--- config.mk ---
export PLATFORM = ihp-sg13g2
export DESIGN_NAME = addmul_sched
export DESIGN_NICKNAME = d
export VERILOG_FILES = /design/src/rtl/addmul_pkg.sv /design/src/rtl/addmul_sched_rr_arbiter.sv /design/src/rtl/addmul_sched.sv
export SDC_FILE = /design/constraint.sdc
export NUM_CORES = 1
export LEC_CHECK = 0
export BUFFER_PORTS_ARGS = -buffer_cell sg13g2_buf_4
export CAP_MARGIN = 10
export CORE_MARGIN = 18
export CORE_UTILIZATION = 60
export CTS_CLUSTER_SIZE = 6
export DETAILED_ROUTE_END_ITERATION = 10
export PLACE_DENSITY = 0.85
export SYNTH_ARGS = -nofsm -noshare
export SYNTH_HDL_FRONTEND = slang
export SYNTH_SLANG_ARGS = --single-unit
--- constraint.sdc ---
create_clock -name clk -period 5.7 [get_ports clk]
set_clock_uncertainty 0.15 [all_clocks]
set_input_delay 0.285 -clock clk [delete_from_list [all_inputs] [get_ports clk]]
set_output_delay 0.285 -clock clk [all_outputs]
set_load 0.05 [all_outputs]
--- src/rtl/addmul_pkg.sv ---
// Shared types, opcodes, state encoding and width helper for the add/multiply scheduler.
// Latency: none (declarations only).
// Backpressure: n/a.
package addmul_pkg;

    // Opcode carried on req_op
    localparam logic OP_ADD = 1'b0;
    localparam logic OP_MUL = 1'b1;

    // Scheduler FSM encoding
    typedef enum logic [1:0] {
        ST_IDLE = 2'd0,
        ST_EXEC = 2'd1,
        ST_RESP = 2'd2
    } state_t;

    // Ceiling log2 with a floor of 1 so that derived vectors never collapse to zero width
    function automatic int clog2(input int n);
        int r;
        r = 0;
        while ((1 << r) < n) begin
            r = r + 1;
        end
        return (r < 1) ? 1 : r;
    endfunction

endpackage

--- src/rtl/addmul_sched_rr_arbiter.sv ---
// Round-robin arbiter: one-hot grant to the first active request at or above the pointer, wrapping.
// Latency: grant is combinational from req; pointer updates on the clock edge where adv is high.
// Backpressure: pointer only moves when the consumer strobes adv, so an unaccepted grant stays put.
module rr_arbiter
    import addmul_pkg::*;
#(
    parameter int NREQ = 4
) (
    input  logic                     clk,
    input  logic                     rst_n,
    input  logic [NREQ-1:0]          req,
    input  logic                     adv,
    output logic [NREQ-1:0]          gnt,
    output logic [clog2(NREQ)-1:0]   gnt_idx
);

    localparam int IDW = clog2(NREQ);
    localparam int SW  = IDW + 1;
    localparam logic [IDW-1:0] LAST  = IDW'(NREQ - 1);
    localparam logic [SW-1:0]  NREQ_W = SW'(NREQ);

    logic [IDW-1:0] ptr_q;
    logic [SW-1:0]  cand;
    logic           found;

    // Scan upward from the pointer, wrapping at NREQ, and take the first active request
    always_comb begin
        gnt     = '0;
        gnt_idx = '0;
        found   = 1'b0;
        cand    = '0;
        for (int k = 0; k < NREQ; k++) begin
            cand = {1'b0, ptr_q} + SW'(k);
            if (cand >= NREQ_W) begin
                cand = cand - NREQ_W;
            end
            if (!found && req[cand[IDW-1:0]]) begin
                found   = 1'b1;
                gnt_idx = cand[IDW-1:0];
            end
        end
        gnt[gnt_idx] = found;
    end

    // Pointer moves to the slot just past the accepted winner; it holds otherwise
    always_ff @(posedge clk or negedge rst_n) begin
        if (!rst_n) begin
            ptr_q <= '0;
        end else if (adv) begin
            ptr_q <= (gnt_idx == LAST) ? '0 : gnt_idx + 1'b1;
        end
    end

endmodule

--- src/rtl/addmul_sched.sv ---
// Shares one add/multiply unit between NREQ requesters with round-robin grant and a tagged response.
// Latency: handshake in cycle T gives rsp_valid at T+2 for add, T+1+MUL_LAT for multiply.
// Backpressure: response is held until rsp_ready; no new grant is issued until it is taken.
module addmul_sched
    import addmul_pkg::*;
#(
    parameter int NREQ    = 4,
    parameter int WIDTH   = 8,
    parameter int MUL_LAT = 3
) (
    input  logic                      clk,
    input  logic                      rst_n,
    input  logic [NREQ-1:0]           req_valid,
    output logic [NREQ-1:0]           req_ready,
    input  logic [NREQ-1:0]           req_op,
    input  logic [NREQ*WIDTH-1:0]     req_a,
    input  logic [NREQ*WIDTH-1:0]     req_b,
    output logic                      rsp_valid,
    input  logic                      rsp_ready,
    output logic [clog2(NREQ)-1:0]    rsp_id,
    output logic [2*WIDTH-1:0]        rsp_data,
    output logic                      busy
);

    localparam int IDW = clog2(NREQ);
    localparam int CW  = clog2(MUL_LAT + 1);
    localparam int DW  = 2 * WIDTH;
    localparam logic [CW-1:0] CNT_ADD = CW'(1);
    localparam logic [CW-1:0] CNT_MUL = CW'(MUL_LAT);

    // Everything captured from the winning requester at the grant handshake
    typedef struct packed {
        logic             op;
        logic [IDW-1:0]   id;
        logic [WIDTH-1:0] a;
        logic [WIDTH-1:0] b;
    } job_t;

    state_t          state;
    logic [CW-1:0]   cnt;
    job_t            job_q;
    job_t            job_nxt;
    logic [NREQ-1:0] gnt;
    logic [IDW-1:0]  gnt_idx;
    logic            req_hs;
    logic [DW-1:0]   result;

    rr_arbiter #(
        .NREQ    (NREQ)
    ) u_arb (
        .clk     (clk),
        .rst_n   (rst_n),
        .req     (req_valid),
        .adv     (req_hs),
        .gnt     (gnt),
        .gnt_idx (gnt_idx)
    );

    // Grants are only offered while idle, so at most one request is accepted per transaction
    assign req_ready = (state == ST_IDLE) ? gnt : '0;
    assign req_hs    = (state == ST_IDLE) && (|(req_valid & gnt));

    // Select the winner's opcode and operands for capture
    always_comb begin
        job_nxt    = '0;
        job_nxt.op = req_op[gnt_idx];
        job_nxt.id = gnt_idx;
        job_nxt.a  = req_a[gnt_idx*WIDTH +: WIDTH];
        job_nxt.b  = req_b[gnt_idx*WIDTH +: WIDTH];
    end

    // Full-width unsigned result; the multiply is given MUL_LAT cycles to settle before capture
    always_comb begin
        result = '0;
        if (job_q.op == OP_MUL) begin
            result = DW'(job_q.a) * DW'(job_q.b);
        end else begin
            result = DW'(job_q.a) + DW'(job_q.b);
        end
    end

    // Scheduler FSM: capture on grant, count down the execute cycles, hold the response until taken
    always_ff @(posedge clk or negedge rst_n) begin
        if (!rst_n) begin
            state     <= ST_IDLE;
            cnt       <= '0;
            job_q     <= '0;
            rsp_valid <= 1'b0;
            rsp_id    <= '0;
            rsp_data  <= '0;
            busy      <= 1'b0;
        end else begin
            case (state)
                ST_IDLE: begin
                    if (req_hs) begin
                        job_q <= job_nxt;
                        cnt   <= (job_nxt.op == OP_MUL) ? CNT_MUL : CNT_ADD;
                        busy  <= 1'b1;
                        state <= ST_EXEC;
                    end
                end
                ST_EXEC: begin
                    if (cnt == CNT_ADD) begin
                        rsp_data  <= result;
                        rsp_id    <= job_q.id;
                        rsp_valid <= 1'b1;
                        cnt       <= '0;
                        state     <= ST_RESP;
                    end else begin
                        cnt <= cnt - 1'b1;
                    end
                end
                ST_RESP: begin
                    if (rsp_ready) begin
                        rsp_valid <= 1'b0;
                        busy      <= 1'b0;
                        state     <= ST_IDLE;
                    end
                end
                default: begin
                    rsp_valid <= 1'b0;
                    busy      <= 1'b0;
                    state     <= ST_IDLE;
                end
            endcase
        end
    end

endmodule

Yosys cells after proc, flatten, opt, wreduce, memory -nomap -nowiden --
Cells that the tools add are included.
Storage, ports and cells: word-level logic and storage cells 102, output and inout port bits 24, input bits 75, bits in registers 45
Cells by class: multipliers 1, multiplexer cells 40, $add $sub $neg 10, reductions and logical operators 17, equal/unequal tests 7, bitwise operators 4, $lt $le $gt $ge 10, shift operators 2
Operators by type and width (number):
- $shiftx 32x6->8 | 2
- $mux 2 | 15
- $mul 8x8->16 | 1
- $mux 16 | 1
- $lt 2x3->1 const B | 5
- $mux 1 | 13
- $bmux 1 s2 | 5
- $sub 2x1->2 const B | 5
- $add 8x8->9 | 1
- $ge 3x3->1 const B | 3
- $reduce_and 3->1 | 3
- $and 4x4->4 | 2
- $add 2x2->3 const B | 2
- $ne 2x2->1 const B | 3
- $pmux 1 s3 | 2
- $pmux 2 s3 | 1
- $reduce_and 2->1 | 3
- $logic_and 1x1->1 | 5
- $eq 2x1->1 const B | 2
- $eq 2x2->1 const B | 2
- $mux 4 | 1
- $pmux 2 s2 | 1
- $reduce_or 4->1 | 1
- $add 2x1->3 const B | 1
- 8 further kinds | 11

Depth between registers and ports, before layout --
Gate-level depths: netlist (run 1).
depth in word-level cells 24, mapped depth 18, mapped depth without buffers 15

By module --
Synthesis (run 1) repeated with hierarchy kept, for this count alone.
Unflattened totals: cell total of the unflattened synthesis 772, area total of the unflattened synthesis 10096.3 sq um
Modules (own cells, without submodules):
- addmul_sched | area each 9749.8 sq um, seq. area each 2106.5 sq um, times used 1, cells an instance 743
- rr_arbiter | area each 346.5 sq um, seq. area each 98.0 sq um, times used 1, cells an instance 29

Least setup slack after synthesis (run 1) --
Ideal clock, no wire load.
kind flip-flop to flip-flop, start register job_q[3] (netlist bit), end register rsp_data[14], setup time 0.129 ns, period minus slack after synthesis 2.452 ns, required time 5.421 ns, arrival 2.173 ns, path slack 3.248 ns, stages on the path, launching flop included 18, path buffers 3, cell sequence dfrbpq_1 -> buf_16 -> buf_4 -> nand2_1 -> xnor2_1 -> xnor2_1 -> xnor2_1 -> xnor2_1 -> o21ai_1 -> a21o_1 -> buf_1 -> nand2_1 -> a221oi_1 -> o21ai_1 -> a221oi_1 -> o21ai_1 -> xnor2_1 -> o21ai_1
On the way: word-level cells in the longest chain between the ends 2
RTL lines:
- start, declared | line addmul_sched.sv:41 | job_t job_q;
- start signal, assigned | line addmul_sched.sv:96 | job_q <= job_nxt;
- $mul 8x8->16 | line addmul_sched.sv:76 | result = DW'(job_q.a) * DW'(job_q.b);
- $mux 16 | line addmul_sched.sv:75 | if (job_q.op == OP_MUL) begin
- end signal, assigned | line addmul_sched.sv:104 | rsp_data <= result;
- end, declared | line addmul_sched.sv:21 | output logic [2*WIDTH-1:0] rsp_data,
Every way passes these cells. A chain may end at the register's enable or synchronous reset.

Worst setup path in the final report (run 1) --
start register job_q[8] (netlist bit), end register rsp_data[14]
Same word-level chain as after synthesis.

==> results of run 1 <==
==> registers in the layout (all words and copies together) (netlist names) <==
signal,flops
job_q,19
busy,1
u_arb.ptr_q,2
rsp_id,2
rsp_valid,1
state,2
rsp_data,16
cnt,2
==> final timing paths <==
kind	endpoint	slack, ns	cells past startpoint
max	rsp_data[14]	2.34	18
min in group clk	rsp_valid	0.14	4
max in group asynchronous	job_q[17]	4.55	4
min reg2reg	rsp_data[4]	0.16	2
min	rsp_data[13]	0.10	1
max reg2reg	rsp_data[14]	2.34	18
==> critical path: stages (launching register included) <==
cell and delay, ns:
dfrbpq_1 0.26, buf_1 0.21, buf_1 0.19, buf_1 0.18, nand2_1 0.18, or2_1 0.15, a21oi_1 0.18, or3_1 0.15
nand3_1 0.12, o21ai_1 0.14, nand4_1 0.18, a22oi_1 0.18, o21ai_1 0.13, a221oi_1 0.22, o21ai_1 0.16, a221oi_1 0.16
o21ai_1 0.11, xnor2_1 0.12, o21ai_1 0.09
==> Yosys cell counts, drive strengths merged (7+ instances only) <==
cell type,count
nor3,12
nor2,55
inv,20
and2,19
nor2b,16
buf,62
nand2,101
a221oi,10
nand3,9
a21o,20
nand4,16
dfrbpq,45
o21ai,78
a21oi,50
mux4,17
xnor2,76
xor2,26
a22oi,17
or2,12
nand2b,29
nand3b,7
mux2,20
==> logic make-up after synthesis <==
logic type,Yosys count
muxes,37
AOI/OAI and AO/OA,175
DFF,45
buffers and inverters,82
and+or+nand+nor,284
xor gates and xnor gates,102
==> metrics by stage <==
step / instance area, sq um / instances / hold slack [ns] / worst slack (ns) / utilization
floorplan: 9585 / 725 / 0.1287 / 3.248 / -
global placement: 10800 / 819 / 0.1339 / 2.588 / 0.6883
detailed placement: 10800 / 819 / 0.1342 / 2.426 / 0.6883
CTS: 10940 / 831 / 0.09278 / 2.406 / 0.6977
global route: 10940 / 831 / 0.07614 / 2.069 / 0.6977
finish: 10940 / 831 / 0.1018 / 2.335 / 0.6977
==> cell type report <==
type                            count  area (sq um)
Clock buffer                        9         130.6
Clock inverter                      3         16.33
Fill cell                         764          4743
Inverter                           20         108.9
Multi-Input combinational cell    598          6641
Sequential cell                    45          2205
Timing Repair Buffer              156          1843
==> layer usage <==
| metal | track usage | share of wire | vias up |
|---|---|---|---|
| Metal1 | - | - | 2741 |
| Metal2 | 0.2869 | 0.55 | 2384 |
| Metal3 | 0.1471 | 0.40 | 215 |
| Metal4 | 0.003804 | 0.051 | 0 |
| Metal5 | 0 | 0 | - |
==> qor.csv, run 1 <==
metric,value,unit
Die Ht,162.4,um
clk root buf,buf_4,
Final TNS setup,0,ns
WP data arrival,3.32,ns
Post-Synthesis Cells,725,
Post-layout nets,905,
hold crit path type,input port to asynchronous set/reset pin,
synth top area cells,"dfrbpq_1 23%, xnor2_1 12%, o21ai_1 7.4%",
Area Growth Syn to Fin,14.18,%
R2R Path Start,job_q[8],
run status,finished clean,
ANT cells,0,
share of post-route cells with drive strength above 1,0.1360,
CP Launch Type,flip-flop,
mux share of post-synthesis cell area,0.1054,
post-route ant nets,0,
I/O pin count,99,
placed wire-length estimate,17150,um
antenna violations before repair,0,
YS warnings,1,
min Tclk post-route,3.365,ns
post-synth top area cell,dfrbpq_1,
post-synth cell types,34,
register area share after synthesis,0.2300,
drc violations,0,
WL/cell,24.43,um
vias in the first global route,5193,
Port-buffer cells,98,
"Setup Fix Bufs, Post-CTS",0,
XOR/XNOR Fraction of Synth Area,0.1545,
total CTS buffers,9,
top_reg_cell synth,dfrbpq_1,
CTS Buffer Depth,2,
endpoints failing setup,0,
DR vias/cell,6.426,
RSZ-0062 raised after global routing,no,
Simple-Gate Fraction of Synth Area,0.2503,
Post-Syn Nets,800,
largest net degree at the start of global routing,9,
GP Congestion,0.5973,
GRT Residual Overflow,0,
CTS resizes,0,
slew margin rel.,0.7918,
Fin. Hold Viols,0,
Worst-Skew Late Latency,0.23,ns
"Avg Cell Area, Syn",13.22,sq um
Core Footprint,15690,sq um
"commonest cells after routing, fill and taps aside","107 x buf_4, 97 x nand2_1, 78 x o21ai_1",
crit path max fanout,8,
initial DRC count,415,
period utilization,0.5903,
# hold bufs at CTS,0,
die area,26370,sq um
Die W,162.4,um
CP endpoint kind,flip-flop,
"commonest non-fill, non-tap cell in the layout",buf_4,
post-synthesis compound-gate area fraction,0.1826,
htree depth,3,
f_max,297.2,MHz
CP Data Required Time,5.65,ns
first-pass GRT wire length,32960,um
worst-margin pin slew,0.5220,ns
Yosys reg bits,45,
area share of the largest cell type after synthesis,0.2300,
DRT Wirelength,20300,um
Initial Utilization,0.6110,
Tapcell Cnt,0,
synthesized cell area,9585,sq um
row count,33,
total of max-cap violations,0,
Metal2 wire length,11090,um
main combinational cell family by area after synthesis,simple AND/OR/NAND/NOR gates,
critical path class,flip-flop to flip-flop,
CTS sink count,45,
Pins Over Slew Limit,0,
via count,5340,
Critical path origin,job_q[8],
max-fanout violation count,0,
CTS tree,built,
Metal3 wire length,8183,um
Total Routing Usage GR,0.1052,
DRT Pass-1 Iters,4,
"Clk pin slew, worst setup/hold paths",0.05,ns
DR WL Metal4,1029,um
Power of run 1 is left out: the tool's default activity adds up to more than one toggle a clock period on the data nets, which glitch-free logic cannot reach.
==> run 2, diff against run 1 <==
Clock period 5.7 ns to 3.2 ns, I/O delays scaled along.
==> run 2 against run 1 <==
Effect of this change: via count increased by 2.0%; routed wire length increased by 3.2%; die area unchanged; cell count increased by 2.0%; hold slack improved by 0.014 ns; count of clock-buffer cells in the layout unchanged; fmax increased by 13%; cell area increased by 1.4%; sequential cell count unchanged.
==> qor.csv, run 2 (synthesis results as in run 1) <==
metric,value,unit
Post-layout nets,922,
CP dominant cell by count,o21ai_1,
period utilization,0.9297,
Metal2 wire length,11220,um
min Tclk post-route,2.975,ns
Port-buffer cells,98,
DRT Pass-1 Iters,4,
drc violations,0,
first-pass GRT wire length,33830,um
initial DRC count,395,
"Clk pin slew, worst setup/hold paths",0.05,ns
Initial Utilization,0.6110,
"commonest cells after routing, fill and taps aside","107 x buf_4, 97 x nand2_1, 78 x o21ai_1",
Die W,162.4,um
"commonest non-fill, non-tap cell in the layout",buf_4,
post-route ant nets,0,
biggest regs,"job_q x19, rsp_data x16",
Hold Crit Start,req_a[21],
share of post-route cells with drive strength above 1,0.1427,
Worst-Skew Late Latency,0.23,ns
# fillers,756,
Total Routing Usage GR,0.1085,
antenna violations before repair,0,
Tapcell Cnt,0,
"Slowest-stage cell, CP",xor2_1,
CTS tree,built,
row count,33,
max FFs per register,19,
R2R Path Start,job_q[8],
worst-margin pin slew,0.5666,ns
CP endpoint kind,flip-flop,
f_max,336.1,MHz
largest net degree at the start of global routing,9,
critical path class,flip-flop to flip-flop,
crit path max fanout,7,
Metal3 wire length,8762,um
CP Data Required Time,3.15,ns
total of max-cap violations,0,
run status,finished clean,
max-fanout violation count,0,
DR vias/cell,6.425,
DRT Wirelength,20960,um
CTS Buffer Depth,2,
DR WL Metal4,976,um
total CTS buffers,9,
GP Congestion,0.5827,
WP data arrival,2.92,ns
CP Launch Type,flip-flop,
Crit path largest cell delay,0.27,ns
Pins Over Slew Limit,0,
hold crit path type,input port to flip-flop,
sequential cell area,2205,sq um
worst path bufs/invs,1,
GRT Residual Overflow,0,
vias in the first global route,5323,
"Largest delay share family, worst path",compound AO/OA/AOI/OAI gates,
Critical path origin,job_q[8],
"Most flops, register",job_q,
WL/cell,24.71,um
I/O pin count,99,
slew margin rel.,0.7740,
CTS sink count,45,
Fin. Hold Viols,0,
clk root buf,buf_4,
Core Footprint,15690,sq um
placed wire-length estimate,17390,um
htree depth,3,
Die Ht,162.4,um
die area,26370,sq um
via count,5448,
area taken by multi-input logic gates,6641,sq um
endpoints failing setup,0,
ANT cells,0,
Area Growth Syn to Fin,15.81,%
crit-path cells,"buf_1, nand2_1, o21ai_1, xor2_1, xnor2_1, and2_1, a221oi_1, xnor2_1, nand3_1, a21oi_1, o21ai_1, a221oi_1, o21ai_1, xnor2_1, o21ai_1",
final hold slack,0.1154,ns
-- run 2: cell types whose count changed in the layout (fill, tap and decap cells not counted) --
cell           delta
buf_1             +7
buf_2             +8
dlygate4sd3_1     +2
-- run 2: through the flow --
stage	setup WS (ns)	instances	cell area (sq um)	setup TNS, ns	util
finish	0.2250	848	11100	0	0.7076
global route	-0.01719	848	11100	-0.01719	0.7076
CTS	0.1772	835	11000	0	0.7009
detailed placement	0.1969	821	10820	0	0.6895
global placement	0.4083	821	10820	0	0.6895
floorplan	0.7476	725	9585	0	-
-- run 2: repair_timing --
action                                  4_1_cts  5_1_grt
setup buffers                                 0       13
hold endpoints to repair                      5        0
resized for setup                             0        4
hold buffers                                  2        0
endpoints found under the setup margin        0        3
-- run 2: final timing paths --
path                                end  slack (ns)  cells after the start
setup / recovery           rsp_data[14]        0.22                     15
hold / removal                job_q[13]        0.12                      4
setup reg to reg           rsp_data[14]        0.22                     15
hold reg to reg            rsp_data[11]        0.16                      2
max in group asynchronous     rsp_valid        1.81                      5
min in group asynchronous      state[0]        0.35                      2
-- run 2: metal layers --
metal   global-route usage  part of all wire  vias up
Metal1                   -                 -     2771
Metal2              0.2903              0.54     2487
Metal3              0.1577              0.42      190
Metal4            0.001729             0.047        0
Metal5                   0                 0        -
-- run 2: area by class of cell --
type | instances | share of cell area
sequential | 45 | 0.1986
inverter | 20 | 0.009807
timing repair buffer | 173 | 0.1801
clock inverter | 3 | 0.001471
multi-input combinational | 598 | 0.5982
clock buffer | 9 | 0.01177
-- run 2: worst reg2reg max path: stages (launching register included) --
cell	delay (ns)
dfrbpq_1	0.22
buf_1	0.18
nand2_1	0.19
o21ai_1	0.24
xor2_1	0.27
xnor2_1	0.20
and2_1	0.12
a221oi_1	0.18
xnor2_1	0.14
nand3_1	0.14
a21oi_1	0.16
o21ai_1	0.16
a221oi_1	0.18
o21ai_1	0.11
xnor2_1	0.12
o21ai_1	0.08
Power of run 2 is left out for the same reason.
==> run 3, diff against run 2 <==
Settings changed: REMOVE_ABC_BUFFERS set to 1.
==> run 3 against run 2 <==
Effect of this change: die area is the same; non-clock buffer count is 6 higher; cell count up 0.71%; fmax decreased by 3.3%; sequential share of layout area fell by 0.071 points; utilization rose by 0.25 points.
==> qor.csv, run 3 (synthesis results as in run 1) <==
metric,value,unit
GRT Residual Overflow,0,
CTS Buffer Depth,2,
WP data arrival,3.03,ns
reg2reg path depth,26,
Port-buffer cells,98,
CTS tree,built,
DR vias/cell,6.450,
area taken by multi-input logic gates,6644,sq um
WHS Path Cells,4,
Post-layout nets,928,
final core occ,0.7102,
antenna violations before repair,0,
vias in the first global route,5293,
"Slowest-stage cell, CP",xnor2_1,
run status,finished clean,
I/O pin count,99,
CP Data Required Time,3.15,ns
Setup WS post-layout,0.1223,ns
crit path max fanout,8,
Total Routing Usage GR,0.1056,
"commonest cells after routing, fill and taps aside","107 x buf_4, 96 x nand2_1, 78 x o21ai_1",
CP Launch Type,flip-flop,
via count,5508,
Critical path origin,job_q[11],
clk root buf,buf_4,
Die Ht,162.4,um
biggest regs,"job_q x19, rsp_data x16",
CTS sink count,45,
Worst Hold End,cnt[1],
Core Footprint,15690,sq um
drc violations,0,
worst-margin pin slew,0.4842,ns
die area,26370,sq um
Hold Crit Start,req_valid[3],
CP dominant cell by count,buf_1,
Pins Over Slew Limit,0,
endpoints failing setup,0,
largest net degree at the start of global routing,9,
Die W,162.4,um
DR WL Metal4,1322,um
worst reg2reg endpoint,rsp_data[4],
ANT cells,0,
CP endpoint kind,flip-flop,
min Tclk post-route,3.078,ns
Place WS,0.2618,ns
Worst-Skew Late Latency,0.22,ns
initial DRC count,329,
"Largest delay share family, worst path",buffers and inverters,
"Clk pin slew, worst setup/hold paths",0.05,ns
total CTS buffers,9,
# fillers,727,
critical path class,flip-flop to flip-flop,
Final TNS setup,0,ns
"commonest non-fill, non-tap cell in the layout",buf_4,
Metal3 wire length,9337,um
Fin. Hold Viols,0,
Area Growth Syn to Fin,16.22,%
hold crit path type,input port to flip-flop,
f_max,324.9,MHz
max-fanout violation count,0,
"Most flops, register",job_q,
sequential cell area,2205,sq um
Initial Utilization,0.6110,
first-pass GRT wire length,33020,um
flop2flop setup slack,0.12,ns
Tapcell Cnt,0,
WL/cell,24.73,um
worst path bufs/invs,18,
max FFs per register,19,
Crit path largest cell delay,0.24,ns
period utilization,0.9618,
share of post-route cells with drive strength above 1,0.1382,
R2R Path Start,job_q[11],
Metal2 wire length,10450,um
row count,33,
slew margin rel.,0.8069,
placed wire-length estimate,17340,um
post-route ant nets,0,
htree depth,3,
DRT Pass-1 Iters,4,
total of max-cap violations,0,
GP Congestion,0.6225,
DRT Wirelength,21120,um
-- run 3: cell types whose count changed in the layout (fill, tap and decap cells not counted), sizes merged --
cell | previous run | this run
buf | 180 | 186
-- run 3: worst max-delay path by stage --
stage | depth (start not counted) | endpoint
CTS | 16 | rsp_data[14]
global placement | 17 | rsp_data[14]
global route | 26 | rsp_data[4]
detailed placement | 17 | rsp_data[14]
finish | 26 | rsp_data[4]
floorplan | 15 | rsp_data[14]
-- run 3: final cells by class --
cell class / instances / share of cell area
flip-flops and latches: 45 / 0.1979
inverters: 20 / 0.009772
multi-input cells: 598 / 0.5964
clock buffers: 9 / 0.01173
repair buffers: 179 / 0.1827
clock inverters: 3 / 0.001466
-- run 3: repair_timing --
action                     in CTS  in global routing
hold buffers                    2                  0
hold endpoints to repair        4                  0
resized for setup               0                  2
setup endpoints to repair       0                  2
setup buffers                   0                 18
-- run 3: metal layers --
metal	track usage	vias up	part of all wire
Metal1	-	2784	-
Metal2	0.2684	2469	0.49
Metal3	0.1643	253	0.44
Metal4	0.001729	2	0.063
Metal5	0	-	0.00024
-- run 3: stage by stage --
step	instance area [sq um]	std cells	hold WS, ns
2_1_floorplan	8954	663	0.1070
3_3_place_gp	10820	822	0.1397
3_5_place_dp	10820	822	0.1384
4_1_cts	11000	836	0.1023
5_1_grt	11140	854	0.1131
6_report	11140	854	0.1144
-- run 3: worst min-delay path: stages --
cell	delay, ns
buf_4	0.07
nor4_1	0.07
a22oi_1	0.10
o21ai_1	0.06
Power of run 3 is left out for the same reason.
